This design was run with modified .lib files in place of the original ASAP7 PDK's. Gate delays, capacitances and power were changed (see the excerpt below), so these are not the results of the original ASAP7. The PDK's .lef, .gds and wire RC files are unchanged.

File: src/rtl/calf_port_alloc.sv
// Output-port allocator for the CALF bufferless deflection router: places every valid flit on a
// distinct output port or the single eject slot, round-robin priority, registered results.
// Optional deflection counter is built when CALF_ALLOC_STATS_EN is defined.
module calf_port_alloc #(
  parameter int unsigned CNT_W    = 16,
  parameter int unsigned RR_RESET = 0
) (
  input  logic             clk,
  input  logic             rst,
  input  logic [3:0]       valid_in,
  input  logic [15:0]      rmatrix_in,
  input  logic             eject_ready,
  output logic [3:0]       grant_v,
  output logic [7:0]       port_sel,
  output logic [3:0]       eject_v,
  output logic [3:0]       deflect
`ifdef CALF_ALLOC_STATS_EN
  ,
  output logic [CNT_W-1:0] defl_count
`endif
);

  function automatic logic [1:0] lowest_port(input logic [3:0] mask);
    lowest_port = 2'd0;
    for (int b = 3; b >= 0; b--) begin
      if (mask[b]) lowest_port = 2'(b);
    end
  endfunction

  logic [1:0] rr_ptr_q, rr_ptr_d;
  logic [3:0] grant_q, grant_d;
  logic [7:0] port_sel_q, port_sel_d;
  logic [3:0] eject_q, eject_d;
  logic [3:0] deflect_q, deflect_d;

  // Per-slot scratch of the sequential service loop.
  logic [3:0] port_free;
  logic       eject_used;
  logic [1:0] idx;
  logic [3:0] rm;
  logic [3:0] avail;
  logic [1:0] pick;

  // NOTE: every variable written here gets a default first, so no path leaves a latch.
  always_comb begin
    port_free  = 4'b1111;
    eject_used = 1'b0;
    idx        = 2'd0;
    rm         = 4'd0;
    avail      = 4'd0;
    pick       = 2'd0;
    grant_d    = 4'd0;
    port_sel_d = 8'd0;
    eject_d    = 4'd0;
    deflect_d  = 4'd0;
    // NOTE: blocking assignments are deliberate; port_free/eject_used carry from one served
    // input to the next within the same cycle.
    for (int k = 0; k < 4; k++) begin
      idx = rr_ptr_q + 2'(k);
      rm  = rmatrix_in[idx*4 +: 4];
      if (valid_in[idx]) begin
        if (rm == 4'd0 && eject_ready && !eject_used) begin
          eject_used   = 1'b1;
          eject_d[idx] = 1'b1;
        end else begin
          avail = rm & port_free;
          if (avail != 4'd0) begin
            pick = lowest_port(avail);
          end else begin
            // Deflection: any free port; one always exists since ports >= inputs.
            pick           = lowest_port(port_free);
            deflect_d[idx] = 1'b1;
          end
          port_free[pick]         = 1'b0;
          grant_d[idx]            = 1'b1;
          port_sel_d[idx*2 +: 2]  = pick;
        end
      end
    end
  end

  always_comb begin
    rr_ptr_d = rr_ptr_q;
    if (|valid_in) rr_ptr_d = rr_ptr_q + 2'd1;
  end

  // NOTE: synchronous reset, so rst appears only inside the clocked block's body.
  always_ff @(posedge clk) begin
    if (rst) begin
      rr_ptr_q   <= RR_RESET[1:0];
      grant_q    <= '0;
      port_sel_q <= '0;
      eject_q    <= '0;
      deflect_q  <= '0;
    end else begin
      rr_ptr_q   <= rr_ptr_d;
      grant_q    <= grant_d;
      port_sel_q <= port_sel_d;
      eject_q    <= eject_d;
      deflect_q  <= deflect_d;
    end
  end

  assign grant_v  = grant_q;
  assign port_sel = port_sel_q;
  assign eject_v  = eject_q;
  assign deflect  = deflect_q;

`ifdef CALF_ALLOC_STATS_EN
  localparam int unsigned SUM_W = CNT_W + 3;
  localparam logic [SUM_W-1:0] SAT = {3'b000, {CNT_W{1'b1}}};

  logic [CNT_W-1:0] defl_count_q, defl_count_d;
  logic [2:0]       defl_pop;
  logic [SUM_W-1:0] defl_sum;

  always_comb begin
    defl_pop = 3'd0;
    for (int b = 0; b < 4; b++) defl_pop = defl_pop + {2'b00, deflect_d[b]};
    defl_sum     = SUM_W'(defl_count_q) + SUM_W'(defl_pop);
    defl_count_d = (defl_sum > SAT) ? {CNT_W{1'b1}} : defl_sum[CNT_W-1:0];
  end

  always_ff @(posedge clk) begin
    if (rst) defl_count_q <= '0;
    else     defl_count_q <= defl_count_d;
  end

  assign defl_count = defl_count_q;
`endif

endmodule

File: config.mk
export PLATFORM = asap7
export DESIGN_NAME = calf_port_alloc
export DESIGN_NICKNAME = d
export VERILOG_FILES = /design/src/rtl/calf_port_alloc.sv
export SDC_FILE = /design/constraint.sdc
export NUM_CORES = 1
export LEC_CHECK = 0
export BC_NLDM_LIB_FILES = /design/modified/asap7sc7p5t_AO_RVT_FF_nldm_211120.lib /design/modified/asap7sc7p5t_INVBUF_RVT_FF_nldm_220122.lib /design/modified/asap7sc7p5t_OA_RVT_FF_nldm_211120.lib /design/modified/asap7sc7p5t_SIMPLE_RVT_FF_nldm_211120.lib /design/modified/asap7sc7p5t_SEQ_RVT_FF_nldm_220123.lib
export BUFFER_PORTS_ARGS = -buffer_cell BUFx2_ASAP7_75t_R
export CORE_MARGIN = 1
export CORE_UTILIZATION = 33
export CORNER = BC
export DETAILED_ROUTE_END_ITERATION = 6
export SLEW_MARGIN = 30
export SYNTH_ARGS = -nofsm -noshare
export SYNTH_HDL_FRONTEND = slang
export SYNTH_SLANG_ARGS = --single-unit
File: constraint.sdc
# times in ps, capacitances in fF
create_clock -name clk -period 280 [get_ports clk]
set_input_delay 56 -clock clk [delete_from_list [all_inputs] [get_ports clk]]
set_output_delay 56 -clock clk [all_outputs]
set_load 5 [all_outputs]
File: asap7_excerpts/config.mk
# Excerpt of asap7/config.mk
# A value set with ?= is a default, which the design's own settings replace.
export DONT_USE_CELLS          = *x1p*_ASAP7* *xp*_ASAP7*
export DONT_USE_CELLS          += SDF* ICG*
export MIN_ROUTING_LAYER       ?= M2
export MIN_CLK_ROUTING_LAYER   ?= M4
export MAX_ROUTING_LAYER       ?= M7
File: asap7_excerpts/tech.lef
# Excerpt of asap7/lef/asap7_tech_1x_201209.lef
LAYER M1
  TYPE ROUTING ;
  DIRECTION VERTICAL ;
  PITCH 0.036 ;
  WIDTH 0.018 ;
END M1
LAYER M2
  TYPE ROUTING ;
  DIRECTION HORIZONTAL ;
  WIDTH 0.018 ;
  PITCH 0.045 0.036 ;
END M2
LAYER M3
  TYPE ROUTING ;
  DIRECTION VERTICAL ;
  PITCH 0.036 ;
  WIDTH 0.018 ;
END M3
LAYER M4
  TYPE ROUTING ;
  DIRECTION HORIZONTAL ;
  PITCH 0.048 ;
  WIDTH 0.024 ;
END M4
LAYER M5
  TYPE ROUTING ;
  DIRECTION VERTICAL ;
  PITCH 0.048 ;
  WIDTH 0.024 ;
END M5
LAYER M6
  TYPE ROUTING ;
  DIRECTION HORIZONTAL ;
  PITCH 0.064 ;
  WIDTH 0.032 ;
END M6
LAYER M7
  TYPE ROUTING ;
  DIRECTION VERTICAL ;
  PITCH 0.064 ;
  WIDTH 0.032 ;
  TYPE ROUTING ;
  DIRECTION VERTICAL ;
END M7
# Excerpt of asap7/lef/asap7sc7p5t_28_R_1x_220121a.lef
SITE asap7sc7p5t
  CLASS CORE ;
  SIZE 0.054 BY 0.270 ;
END asap7sc7p5t
File: asap7_excerpts/setRC.tcl
# Excerpt of asap7/setRC.tcl
# kohm/um and fF/um, for estimates until the routed wires are extracted.
set_layer_rc -layer M2 -resistance 4.62311E-02 -capacitance 1.84542E-01
set_layer_rc -layer M3 -resistance 3.63251E-02 -capacitance 1.53955E-01
set_layer_rc -layer M4 -resistance 2.03083E-02 -capacitance 1.89434E-01
set_layer_rc -layer M5 -resistance 1.93005E-02 -capacitance 1.71593E-01
set_layer_rc -layer M6 -resistance 1.18619E-02 -capacitance 1.76146E-01
set_layer_rc -layer M7 -resistance 1.25311E-02 -capacitance 1.47030E-01
set_wire_rc -signal -resistance 3.23151E-02 -capacitance 1.73323E-01
set_wire_rc -clock -resistance 5.13971E-02 -capacitance 1.44549E-01
File: asap7_excerpts/modified/cells.lib
/* modified .lib: these are not the original PDK's values */
/* An excerpt, not the whole library; the values are the modified ones that the flow read. It holds,
   for a selection of cell families, the type with the most instances after synthesis. It also
   covers part of the worst setup path after layout. Delay tables are given for some arcs of that
   path, cut to the rows and columns near its slews and loads. Of an arc's conditions, only those
   that set its delay on the path are kept. Further tables are examples, with their first few index
   points only. All files have the units and conditions of the first. Everything else is left out.
   */
/* /design/modified/asap7sc7p5t_AO_RVT_FF_nldm_211120.lib (modified) */
library (asap7sc7p5t_AO_RVT_FF_nldm_211120) {
  delay_model : table_lookup;
  capacitive_load_unit (1,ff);
  leakage_power_unit : "1pW";
  time_unit : "1ps";
  voltage_unit : "1V";
  input_threshold_pct_fall : 50;
  input_threshold_pct_rise : 50;
  nom_voltage : 0.77;
  output_threshold_pct_fall : 50;
  output_threshold_pct_rise : 50;
  slew_lower_threshold_pct_fall : 10;
  slew_lower_threshold_pct_rise : 10;
  slew_upper_threshold_pct_fall : 90;
  slew_upper_threshold_pct_rise : 90;
  lu_table_template (delay_template_7x7_x1) {
    variable_1 : input_net_transition;
    variable_2 : total_output_net_capacitance;
  }
  power_lut_template (power_template_7x7_x1) {
    variable_1 : input_transition_time;
    variable_2 : total_output_net_capacitance;
  }
  cell (AO21x1_ASAP7_75t_R) {
    area : 0.08748;
    pin (Y) {
      direction : output;
      function : "(A1 * A2) + (B)";
      max_capacitance : 46.08;
      timing () {
        related_pin : "B";
        timing_sense : positive_unate;
        timing_type : combinational;
        when : "(!A1 * A2)";
        cell_fall (delay_template_7x7_x1) {
          index_1 ("10, 20");
          index_2 ("1.44, 2.88");
          values ( \
            "14.994, 18.0946", \
            "16.7245, 19.8438" \
          );
        }
      }
    }
    pin (A1) {
      direction : input;
      capacitance : 0.74401;
    }
    pin (A2) {
      direction : input;
      capacitance : 0.761008;
    }
    pin (B) {
      direction : input;
      capacitance : 0.761356;
    }
  }
  cell (AOI21x1_ASAP7_75t_R) {
    area : 0.11664;
    leakage_power () {
      value : 75.1371;
    }
    pin (Y) {
      direction : output;
      function : "(!A1 * !B) + (!A2 * !B)";
      max_capacitance : 23.04;
      internal_power () {
        related_pin : "B";
        when : "(!A1 * !A2)";
        rise_power (power_template_7x7_x1) {
          index_1 ("5, 10, 20");
          index_2 ("0.36, 0.72, 1.44");
          values ( \
            "0.431984, 0.438344, 0.444954", \
            "0.424714, 0.428243, 0.434467", \
            "0.43036, 0.431622, 0.433887" \
          );
        }
      }
    }
    pin (A1) {
      direction : input;
      capacitance : 1.48775;
    }
    pin (A2) {
      direction : input;
      capacitance : 1.30772;
    }
    pin (B) {
      direction : input;
      capacitance : 1.48994;
    }
  }
}
/* /design/modified/asap7sc7p5t_INVBUF_RVT_FF_nldm_220122.lib (modified) */
library (asap7sc7p5t_INVBUF_RVT_FF_nldm_211120) {
  lu_table_template (delay_template_7x7_x1) {
    variable_1 : input_net_transition;
    variable_2 : total_output_net_capacitance;
  }
  cell (BUFx2_ASAP7_75t_R) {
    area : 0.0729;
    leakage_power () {
      value : 104.374;
    }
    pin (Y) {
      direction : output;
      function : "A";
      max_capacitance : 92.16;
    }
    pin (A) {
      direction : input;
      capacitance : 0.461634;
    }
  }
  cell (BUFx6f_ASAP7_75t_R) {
    area : 0.1458;
    pin (Y) {
      direction : output;
      function : "A";
      max_capacitance : 184.32;
      timing () {
        related_pin : "A";
        timing_sense : positive_unate;
        timing_type : combinational;
        cell_fall (delay_template_7x7_x1) {
          index_1 ("10, 20, 40");
          index_2 ("11.52, 23.04");
          values ( \
            "10.1146, 12.8803", \
            "11.8531, 14.6173", \
            "14.4928, 17.3166" \
          );
        }
      }
    }
    pin (A) {
      direction : input;
      capacitance : 1.06653;
    }
  }
  cell (INVx1_ASAP7_75t_R) {
    area : 0.04374;
    leakage_power () {
      value : 38.161;
    }
    pin (Y) {
      direction : output;
      function : "!A";
      max_capacitance : 46.08;
      timing () {
        related_pin : "A";
        timing_sense : negative_unate;
        timing_type : combinational;
        cell_rise (delay_template_7x7_x1) {
          index_1 ("5, 10, 20");
          index_2 ("0.72, 1.44");
          values ( \
            "4.01549, 5.54232", \
            "5.15819, 6.84248", \
            "6.77535, 9.01259" \
          );
        }
      }
    }
    pin (A) {
      direction : input;
      capacitance : 0.779436;
    }
  }
}
/* /design/modified/asap7sc7p5t_OA_RVT_FF_nldm_211120.lib (modified) */
library (asap7sc7p5t_OA_RVT_FF_nldm_211120) {
  lu_table_template (delay_template_7x7_x1) {
    variable_1 : input_net_transition;
    variable_2 : total_output_net_capacitance;
  }
  power_lut_template (power_template_7x7_x1) {
    variable_1 : input_transition_time;
    variable_2 : total_output_net_capacitance;
  }
  cell (OA211x2_ASAP7_75t_R) {
    area : 0.11664;
    leakage_power () {
      value : 65.922;
    }
    pin (Y) {
      direction : output;
      function : "(A1 * B * C) + (A2 * B * C)";
      max_capacitance : 92.16;
      internal_power () {
        related_pin : "C";
        when : "(!A1 * A2 * B)";
        rise_power (power_template_7x7_x1) {
          index_1 ("5, 10");
          index_2 ("1.44, 2.88, 5.76");
          values ( \
            "0.302339, 0.310242, 0.322407", \
            "0.299535, 0.307171, 0.319441" \
          );
        }
      }
    }
    pin (A1) {
      direction : input;
      capacitance : 0.616929;
    }
    pin (A2) {
      direction : input;
      capacitance : 0.650278;
    }
    pin (B) {
      direction : input;
      capacitance : 0.498199;
    }
    pin (C) {
      direction : input;
      capacitance : 0.509878;
    }
  }
  cell (OAI21x1_ASAP7_75t_R) {
    area : 0.11664;
    pin (Y) {
      direction : output;
      function : "(!A1 * !A2) + (!B)";
      max_capacitance : 46.08;
      timing () {
        related_pin : "A1";
        timing_sense : negative_unate;
        timing_type : combinational;
        cell_rise (delay_template_7x7_x1) {
          index_1 ("5, 10");
          index_2 ("2.88, 5.76");
          values ( \
            "7.81573, 12.1502", \
            "8.69288, 13.0097" \
          );
        }
      }
    }
    pin (A1) {
      direction : input;
      capacitance : 1.4127;
    }
    pin (A2) {
      direction : input;
      capacitance : 1.22997;
    }
    pin (B) {
      direction : input;
      capacitance : 1.57193;
    }
  }
}
/* /design/modified/asap7sc7p5t_SIMPLE_RVT_FF_nldm_211120.lib (modified) */
library (asap7sc7p5t_SIMPLE_RVT_FF_nldm_250407) {
  lu_table_template (delay_template_7x7) {
    variable_1 : input_net_transition;
    variable_2 : total_output_net_capacitance;
  }
  cell (AND2x2_ASAP7_75t_R) {
    area : 0.08748;
    pin (Y) {
      direction : output;
      function : "(A * B)";
      max_capacitance : 92.16;
      timing () {
        related_pin : "A";
        timing_sense : positive_unate;
        timing_type : combinational;
        cell_fall (delay_template_7x7) {
          index_1 ("20, 40");
          index_2 ("1.44, 2.88, 5.76");
          values ( \
            "14.8618, 16.5548, 19.4378", \
            "18.8112, 20.5789, 23.5247" \
          );
        }
      }
    }
    pin (A) {
      direction : input;
      capacitance : 0.605114;
    }
    pin (B) {
      direction : input;
      capacitance : 0.617402;
    }
  }
  cell (AND3x1_ASAP7_75t_R) {
    area : 0.08748;
    cell_leakage_power : 38.6894;
    leakage_power () {
      value : 38.6894;
    }
    pin (Y) {
      direction : output;
      function : "(A * B * C)";
      max_capacitance : 46.08;
    }
    pin (A) {
      direction : input;
      capacitance : 0.699055;
    }
    pin (B) {
      direction : input;
      capacitance : 0.655318;
    }
    pin (C) {
      direction : input;
      capacitance : 0.690596;
    }
  }
  cell (NAND2x1_ASAP7_75t_R) {
    area : 0.08748;
    cell_leakage_power : 62.7996;
    leakage_power () {
      value : 62.7996;
    }
    pin (Y) {
      direction : output;
      function : "(!A) + (!B)";
      max_capacitance : 46.08;
      timing () {
        related_pin : "B";
        timing_sense : negative_unate;
        timing_type : combinational;
        cell_rise (delay_template_7x7) {
          index_1 ("10, 20");
          index_2 ("2.88, 5.76, 11.52");
          values ( \
            "9.44534, 14.7081, 25.0617", \
            "11.7401, 17.0125, 27.4037" \
          );
        }
      }
    }
    pin (A) {
      direction : input;
      capacitance : 1.04661;
    }
    pin (B) {
      direction : input;
      capacitance : 1.04813;
    }
  }
  cell (NOR2x1_ASAP7_75t_R) {
    area : 0.08748;
    cell_leakage_power : 57.7999;
    leakage_power () {
      value : 57.7999;
    }
    pin (Y) {
      direction : output;
      function : "(!A * !B)";
      max_capacitance : 46.08;
      timing () {
        related_pin : "A";
        timing_sense : negative_unate;
        timing_type : combinational;
        cell_rise (delay_template_7x7) {
          index_1 ("5, 10, 20");
          index_2 ("0.72, 1.44, 2.88");
          values ( \
            "5.28561, 6.75721, 9.63547", \
            "6.23502, 7.75359, 10.6463", \
            "7.45817, 9.26872, 12.4829" \
          );
        }
      }
    }
    pin (A) {
      direction : input;
      capacitance : 0.904235;
    }
    pin (B) {
      direction : input;
      capacitance : 0.916478;
    }
  }
  cell (OR3x1_ASAP7_75t_R) {
    area : 0.08748;
    cell_leakage_power : 50.2366;
    leakage_power () {
      value : 50.2366;
    }
    pin (Y) {
      direction : output;
      function : "(A) + (B) + (C)";
      max_capacitance : 46.08;
    }
    pin (A) {
      direction : input;
      capacitance : 0.607936;
    }
    pin (B) {
      direction : input;
      capacitance : 0.570264;
    }
    pin (C) {
      direction : input;
      capacitance : 0.601029;
    }
  }
  cell (OR4x1_ASAP7_75t_R) {
    area : 0.10206;
    pin (Y) {
      direction : output;
      function : "(A) + (B) + (C) + (D)";
      max_capacitance : 46.08;
      timing () {
        related_pin : "D";
        timing_sense : positive_unate;
        timing_type : combinational;
        cell_fall (delay_template_7x7) {
          index_1 ("5, 10");
          index_2 ("1.44, 2.88");
          values ( \
            "18.4308, 21.4904", \
            "18.9462, 22.0025" \
          );
        }
      }
    }
    pin (A) {
      direction : input;
      capacitance : 0.610945;
    }
    pin (B) {
      direction : input;
      capacitance : 0.57069;
    }
    pin (C) {
      direction : input;
      capacitance : 0.569471;
    }
    pin (D) {
      direction : input;
      capacitance : 0.586312;
    }
  }
  cell (XNOR2x2_ASAP7_75t_R) {
    area : 0.16038;
    cell_leakage_power : 101.881;
    leakage_power () {
      value : 101.881;
    }
    pin (Y) {
      direction : output;
      function : "(A * B) + (!A * !B)";
      max_capacitance : 92.16;
      timing () {
        related_pin : "A";
        timing_sense : non_unate;
        timing_type : combinational;
        cell_rise (delay_template_7x7) {
          index_1 ("5, 10");
          index_2 ("1.44, 2.88");
          values ( \
            "14.9294, 16.5619", \
            "15.7613, 17.3977" \
          );
        }
      }
    }
    pin (A) {
      direction : input;
      capacitance : 1.33116;
    }
    pin (B) {
      direction : input;
      capacitance : 1.24764;
    }
  }
}
/* /design/modified/asap7sc7p5t_SEQ_RVT_FF_nldm_220123.lib (modified) */
library (asap7sc7p5t_SEQ_RVT_FF_nldm_220123) {
  lu_table_template (delay_template_7x7) {
    variable_1 : input_net_transition;
    variable_2 : total_output_net_capacitance;
  }
  power_lut_template (passive_power_template_7x1) {
    variable_1 : input_transition_time;
  }
  cell (DFFHQNx1_ASAP7_75t_R) {
    area : 0.2916;
    leakage_power () {
      value : 128.093;
    }
    pin (QN) {
      direction : output;
      function : "IQN";
      max_capacitance : 46.08;
      timing () {
        related_pin : "CLK";
        timing_sense : non_unate;
        timing_type : rising_edge;
        cell_fall (delay_template_7x7) {
          index_1 ("5, 10, 20");
          index_2 ("2.88, 5.76");
          values ( \
            "25.355, 30.7596", \
            "26.2879, 31.6919", \
            "27.941, 33.3467" \
          );
        }
      }
    }
    pin (CLK) {
      direction : input;
      capacitance : 0.459369;
      internal_power () {
        when : "(!D * !QN)";
        fall_power (passive_power_template_7x1) {
          index_1 ("5, 10, 20");
          values ( \
            "0.970818, 0.962981, 0.956007" \
          );
        }
      }
    }
    pin (D) {
      direction : input;
      capacitance : 0.546788;
    }
    ff (IQN,IQNN) {
      clocked_on : "CLK";
      next_state : "!D";
    }
  }
}
# results with the modified .lib
# [Cells and area after synthesis, for the excerpt's cell types]
[synth_cell_usage] cell_type="INVx1" count=53 area_um2=2.318
[synth_cell_usage] cell_type="OA211x2" count=29 area_um2=3.383
[synth_cell_usage] cell_type="AND3x1" count=27 area_um2=2.362
[synth_cell_usage] cell_type="AND2x2" count=25 area_um2=2.187
[synth_cell_usage] cell_type="DFFHQNx1" count=22 area_um2=6.415
[synth_cell_usage] cell_type="NAND2x1" count=22 area_um2=1.925
[synth_cell_usage] cell_type="AOI21x1" count=21 area_um2=2.449
[synth_cell_usage] cell_type="AO21x1" count=20 area_um2=1.750
[synth_cell_usage] cell_type="BUFx2" count=17 area_um2=1.239
[synth_cell_usage] cell_type="NOR2x1" count=16 area_um2=1.400
[synth_cell_usage] cell_type="OR3x1" count=13 area_um2=1.137
[synth_cell_usage] cell_type="OAI21x1" count=8 area_um2=0.933
[synth_cell_usage] cell_type="OR4x1" count=8 area_um2=0.816
[synth_cell_usage] cell_type="BUFx6f" count=2 area_um2=0.292
[synth_cell_usage] cell_type="XNOR2x2" count=1 area_um2=0.160
[synth_cell_usage] cell_type="other types (26)" count=97 area_um2=13.545
[synth_cell_usage] cell_type="all cells" count=381 area_um2=42.311

# [Worst setup path after layout, arc by arc]
# With extracted wires. A load is pins plus wire; the timer also models wire resistance, so a delay can differ from the table's value at that load.
[layout_path_start] path_kind="reg2reg" launch_clk_at_ps=21.1
[layout_arcs] cell_type="DFFHQNx1" pins="CLK to QN" edges="rise to fall" wire_delay_in_ps=0.0 input_slew_ps=9.5 fanout=2 load_fF=4.22 cell_delay_ps=28.4 t_out_ps=49.6
[layout_arcs] cell_type="BUFx6f" pins="A to Y" edges="fall to fall" wire_delay_in_ps=0.4 input_slew_ps=20.1 fanout=28 load_fF=22.84 cell_delay_ps=11.8 t_out_ps=61.7
[layout_arcs] cell_type="AND2x2" pins="A to Y" edges="fall to fall" wire_delay_in_ps=6.9 input_slew_ps=25.1 fanout=2 load_fF=2.62 cell_delay_ps=17.2 t_out_ps=85.7
[layout_arcs] cell_type="AO211x2" pins="B to Y" edges="fall to fall" wire_delay_in_ps=0.1 input_slew_ps=8.0 fanout=3 load_fF=3.73 cell_delay_ps=17.3 t_out_ps=103.1
[layout_arcs] cell_type="NAND2x1" pins="B to Y" edges="fall to rise" wire_delay_in_ps=0.4 input_slew_ps=12.1 fanout=5 load_fF=5.37 cell_delay_ps=14.2 t_out_ps=117.7
[layout_arcs] cell_type="OAI21x1" pins="B to Y" edges="rise to fall" wire_delay_in_ps=0.5 input_slew_ps=25.9 fanout=4 load_fF=2.67 cell_delay_ps=9.3 t_out_ps=127.5
[layout_arcs] cell_type="AO22x1" pins="B1 to Y" edges="fall to fall" wire_delay_in_ps=0.3 input_slew_ps=12.0 fanout=2 load_fF=2.43 cell_delay_ps=20.4 t_out_ps=148.3
[layout_arcs] cell_type="AO21x1" pins="B to Y" edges="fall to fall" wire_delay_in_ps=0.2 input_slew_ps=13.7 fanout=3 load_fF=2.63 cell_delay_ps=18.1 t_out_ps=166.5
[layout_arcs] cell_type="OA33x2" pins="A3 to Y" edges="fall to fall" wire_delay_in_ps=0.2 input_slew_ps=13.7 fanout=3 load_fF=2.71 cell_delay_ps=19.4 t_out_ps=186.1
[layout_arcs] cell_type="OA31x2" pins="B1 to Y" edges="fall to fall" wire_delay_in_ps=0.4 input_slew_ps=9.5 fanout=4 load_fF=3.20 cell_delay_ps=14.0 t_out_ps=200.5
[layout_arcs] cell_type="OR4x1" pins="D to Y" edges="fall to fall" wire_delay_in_ps=0.2 input_slew_ps=8.6 fanout=3 load_fF=2.28 cell_delay_ps=20.5 t_out_ps=221.2
[layout_arcs] cell_type="OA211x2" pins="A1 to Y" edges="fall to fall" wire_delay_in_ps=0.2 input_slew_ps=12.0 fanout=2 load_fF=2.79 cell_delay_ps=15.5 t_out_ps=236.9
[layout_arcs] cell_type="AO211x2" pins="B to Y" edges="fall to fall" wire_delay_in_ps=0.3 input_slew_ps=8.8 fanout=2 load_fF=2.02 cell_delay_ps=15.4 t_out_ps=252.5
[layout_arcs] cell_type="OAI21x1" pins="A1 to Y" edges="fall to rise" wire_delay_in_ps=0.1 input_slew_ps=7.7 fanout=4 load_fF=3.26 cell_delay_ps=8.7 t_out_ps=261.3
[layout_arcs] cell_type="AO32x2" pins="A1 to Y" edges="rise to rise" wire_delay_in_ps=0.5 input_slew_ps=14.8 fanout=1 load_fF=0.66 cell_delay_ps=17.7 t_out_ps=279.5
[layout_capture] t_arrival_ps=279.6 required_ps=296.6 path_slack_ps=17.0

# results with the modified .lib
==> impl_metrics.yaml <==
layout:
  fin_nets: 455
  area_delta_synth_final_pct: 14.4
  fill_cells: 664
  multi_input_area_sq_um: 31.0
  final_layout_size_suffix_gt1_share_pct: 45.2
  antenna_cells: 0
  ff_latch_area_sq_um: 6.42
  fin_area_sq_um: 48.4
  layout_common_cells: "INVx1 (53), BUFx2 (42), OA211x2 (29)"
  final_common_cell: "INVx1"
clocking:
  clock_latency_ps: 21
  cts_made_buffers: 3
  ctsResizeCount: 0
  clk_pin_slew_ps: 10
  cts_hold_buf: 0
  cts_sinks: 22
  root_buffer: "BUFx4"
  postCtsSetupBuffers: 0
  cts.path.max_buffers: 2
  cts_tree: "built"
  htree_levels: 1
sta:
  slew_viol_final: 0
  min_period_over_period_pct: 93.9
  finalSetupTns_ps: 0
  slew_headroom_pct: 79.3
  fmax_mhz: 3800
  setup_viol: 0
  finalHoldViolCount: 0
  tightest_slew_ps: 66.1
  layout_min_cycle_time_ps: 263
  grt_setup_unrepaired: "no"
  hold_slack_ps: 35.1
  fin_skew_ps: 0.424
worst_setup_path:
  cp_data_required_time_ps: 297
  crit_fanout: 28
  crit_cells: 14
  arrival_ps: 280
  path_class: "reg -> reg"
  critPathSlowestCell: "DFFHQNx1"
  start_kind: "register"
  path_cells: "BUFx6f -> AND2x2 -> AO211x2 -> NAND2x1 -> OAI21x1 -> AO22x1 -> AO21x1 -> OA33x2 -> OA31x2 -> OR4x1 -> OA211x2 -> AO211x2 -> OAI21x1 -> AO32x2"
  cpPeakStageDelay_ps: 28
  timing.rr.start: "rr_ptr_q[0]"
  timing.critical_path.buf_inv: 1
  critPathLaunch: "rr_ptr_q[0]"
  end_kind: "register"
  r2r_cells: 14
  cp_top_family: "compound AO/OA/AOI/OAI gates"
placed_design:
  place_congestion: 0.572
  io_buffers: 42
  placed_cell_area_sq_um: 48.0
  place_hpwl_um: 821
power_and_ir_drop:
  vdd_ir_drop_max_v: 0.00799
  p_int_w: 0.000579
  p_leak_nw: 25.7
  netSwitchingFraction_pct: 35.0
  p_seq_share_pct: 21.2
  power_frac_clock_pct: 11.3
  p_switching_w: 0.000311
  power_frac_comb_pct: 67.5
  p_per_area_nw_per_um2: 18400
  p_total_w: 0.000890
yosys:
  synth_ff_type: "DFFHQNx1"
  syn_avg_cell_area_sq_um: 0.111
  synth_cell_types: 41
  synthArstFlopShare_pct: 0
  yosys_warnings: 1
  synth_cells: 381
  synthesis.nets: 404
  ys_seq_elements: 22
  synth.cell_area_sq_um: 42.3
  ys_seq_area_share_pct: 15.2
routing:
  initialDrtViolationCount: 90
  wl_per_cell_um: 1.90
  wirelength_um: 974
  wl_m3_um: 492
  m4_length_um: 75
  vias: 3672
  firstDrtPassIters: 4
  ant_nets: 0
  m2_length_um: 389
  drc_errors: 0
  top_layer: "M5"
  via_per_inst: 7.16
hold_path:
  hold_depth: 2
  hp-start: "rr_ptr_q[1]"
  min_path_type: "reg -> reg"
global_routing:
  grt_pass1_wl_um: 1600
  grtUsageTotal_pct: 6.66
  grt_max_degree: 33
  overflow: 0
  grt_pass1_vias: 3423
floorplan:
  coreArea_sq_um: 125
  dieArea_sq_um: 178
  die_h_um: 13.3
  floorplan.initialDensity_pct: 33.9
  ioPinCount: 43
  fp.dieW_um: 13.3
  core.rowCount: 41
status:
  status: "complete, no violations"
run:
  drv_cap: 0
## path summary, 6_finish.rpt
kind / end / slack, ps
worst max register to register: port_sel[2] / 17
worst min register to register: rr_ptr_q[1] / 35
worst max-delay path: port_sel[2] / 17
worst min-delay path: rr_ptr_q[1] / 35
## tightest hold or removal path: cells and delay by family, from the launching register on
kind,cells,cell delay [ps]
DFF,1,27
AOI/OAI and AO/OA,2,15
## state kept, by name, indices dropped and copies added, names as in the netlist
signal    flops
deflect       4
eject_v       4
grant_v       4
port_sel      8
rr_ptr_q      2
## cells in the mapped netlist (4+ instances only)
library cell	count	area (sq um)
OR4x1	8	0.816
OA222x2	4	0.700
OR3x1	13	1.14
OR2x2	9	0.787
AND3x1	27	2.36
AOI21x1	21	2.45
OAI21x1	8	0.933
NOR2x1	16	1.40
NAND2x1	22	1.92
AO222x2	4	0.700
OA21x2	24	2.45
AO22x1	5	0.656
AO21x1	20	1.75
AO211x2	10	2.33
AO32x1	7	0.816
AND2x2	25	2.19
OA211x2	29	3.38
AO32x2	4	0.525
INVx1	53	2.32
BUFx2	17	1.24
DFFHQNx1	22	6.42
## cells by family (layout without fill, tap and decap cells)
logic type      count (synthesis)  in the layout  share of synthesized area (%)
flops                          22             22                           15.2
xor+xnor                        1              1                          0.379
simple gates                  130            130                           27.9
buf+inv                        78            128                           11.6
compound gates                150            150                           44.9
## power by group through the flow
stage                     sequential (W)  combinational (W)  clock (W)
after global placement          0.000194           0.000597          0
after CTS                       0.000189           0.000601   0.000102
final                           0.000189           0.000601   0.000100
after global routing            0.000189           0.000621   0.000106
after floorplan                 0.000192           0.000492          0
after detailed placement        0.000194           0.000600          0
## cell type report
type / count / area share [%]
Sequential cell: 22 / 13.3
Clock buffer: 4 / 0.874
Inverter: 54 / 4.97
Multi-Input combinational cell: 281 / 64.1
Tap cell: 82 / 4.94
Timing Repair Buffer: 70 / 11.9
## through the flow
step | utilization [%] | setup WS (ps) | instances
after floorplan | - | 0.917 | 381
after global placement | 38.4 | 6.38 | 509
after detailed placement | 38.4 | 3.50 | 509
after CTS | 38.7 | 20.9 | 513
after global routing | 38.7 | 11.6 | 513
final | 38.7 | 17.0 | 513
## per-layer routing
metal	vias to the layer above	track usage, %
M4	23	1.52
M2	1960	15.5
M6	0	0
M5	0	0.928
M7	-	0
M3	194	14.1
M1	1495	-
No activity file was read; power rests on OpenSTA's default activity.
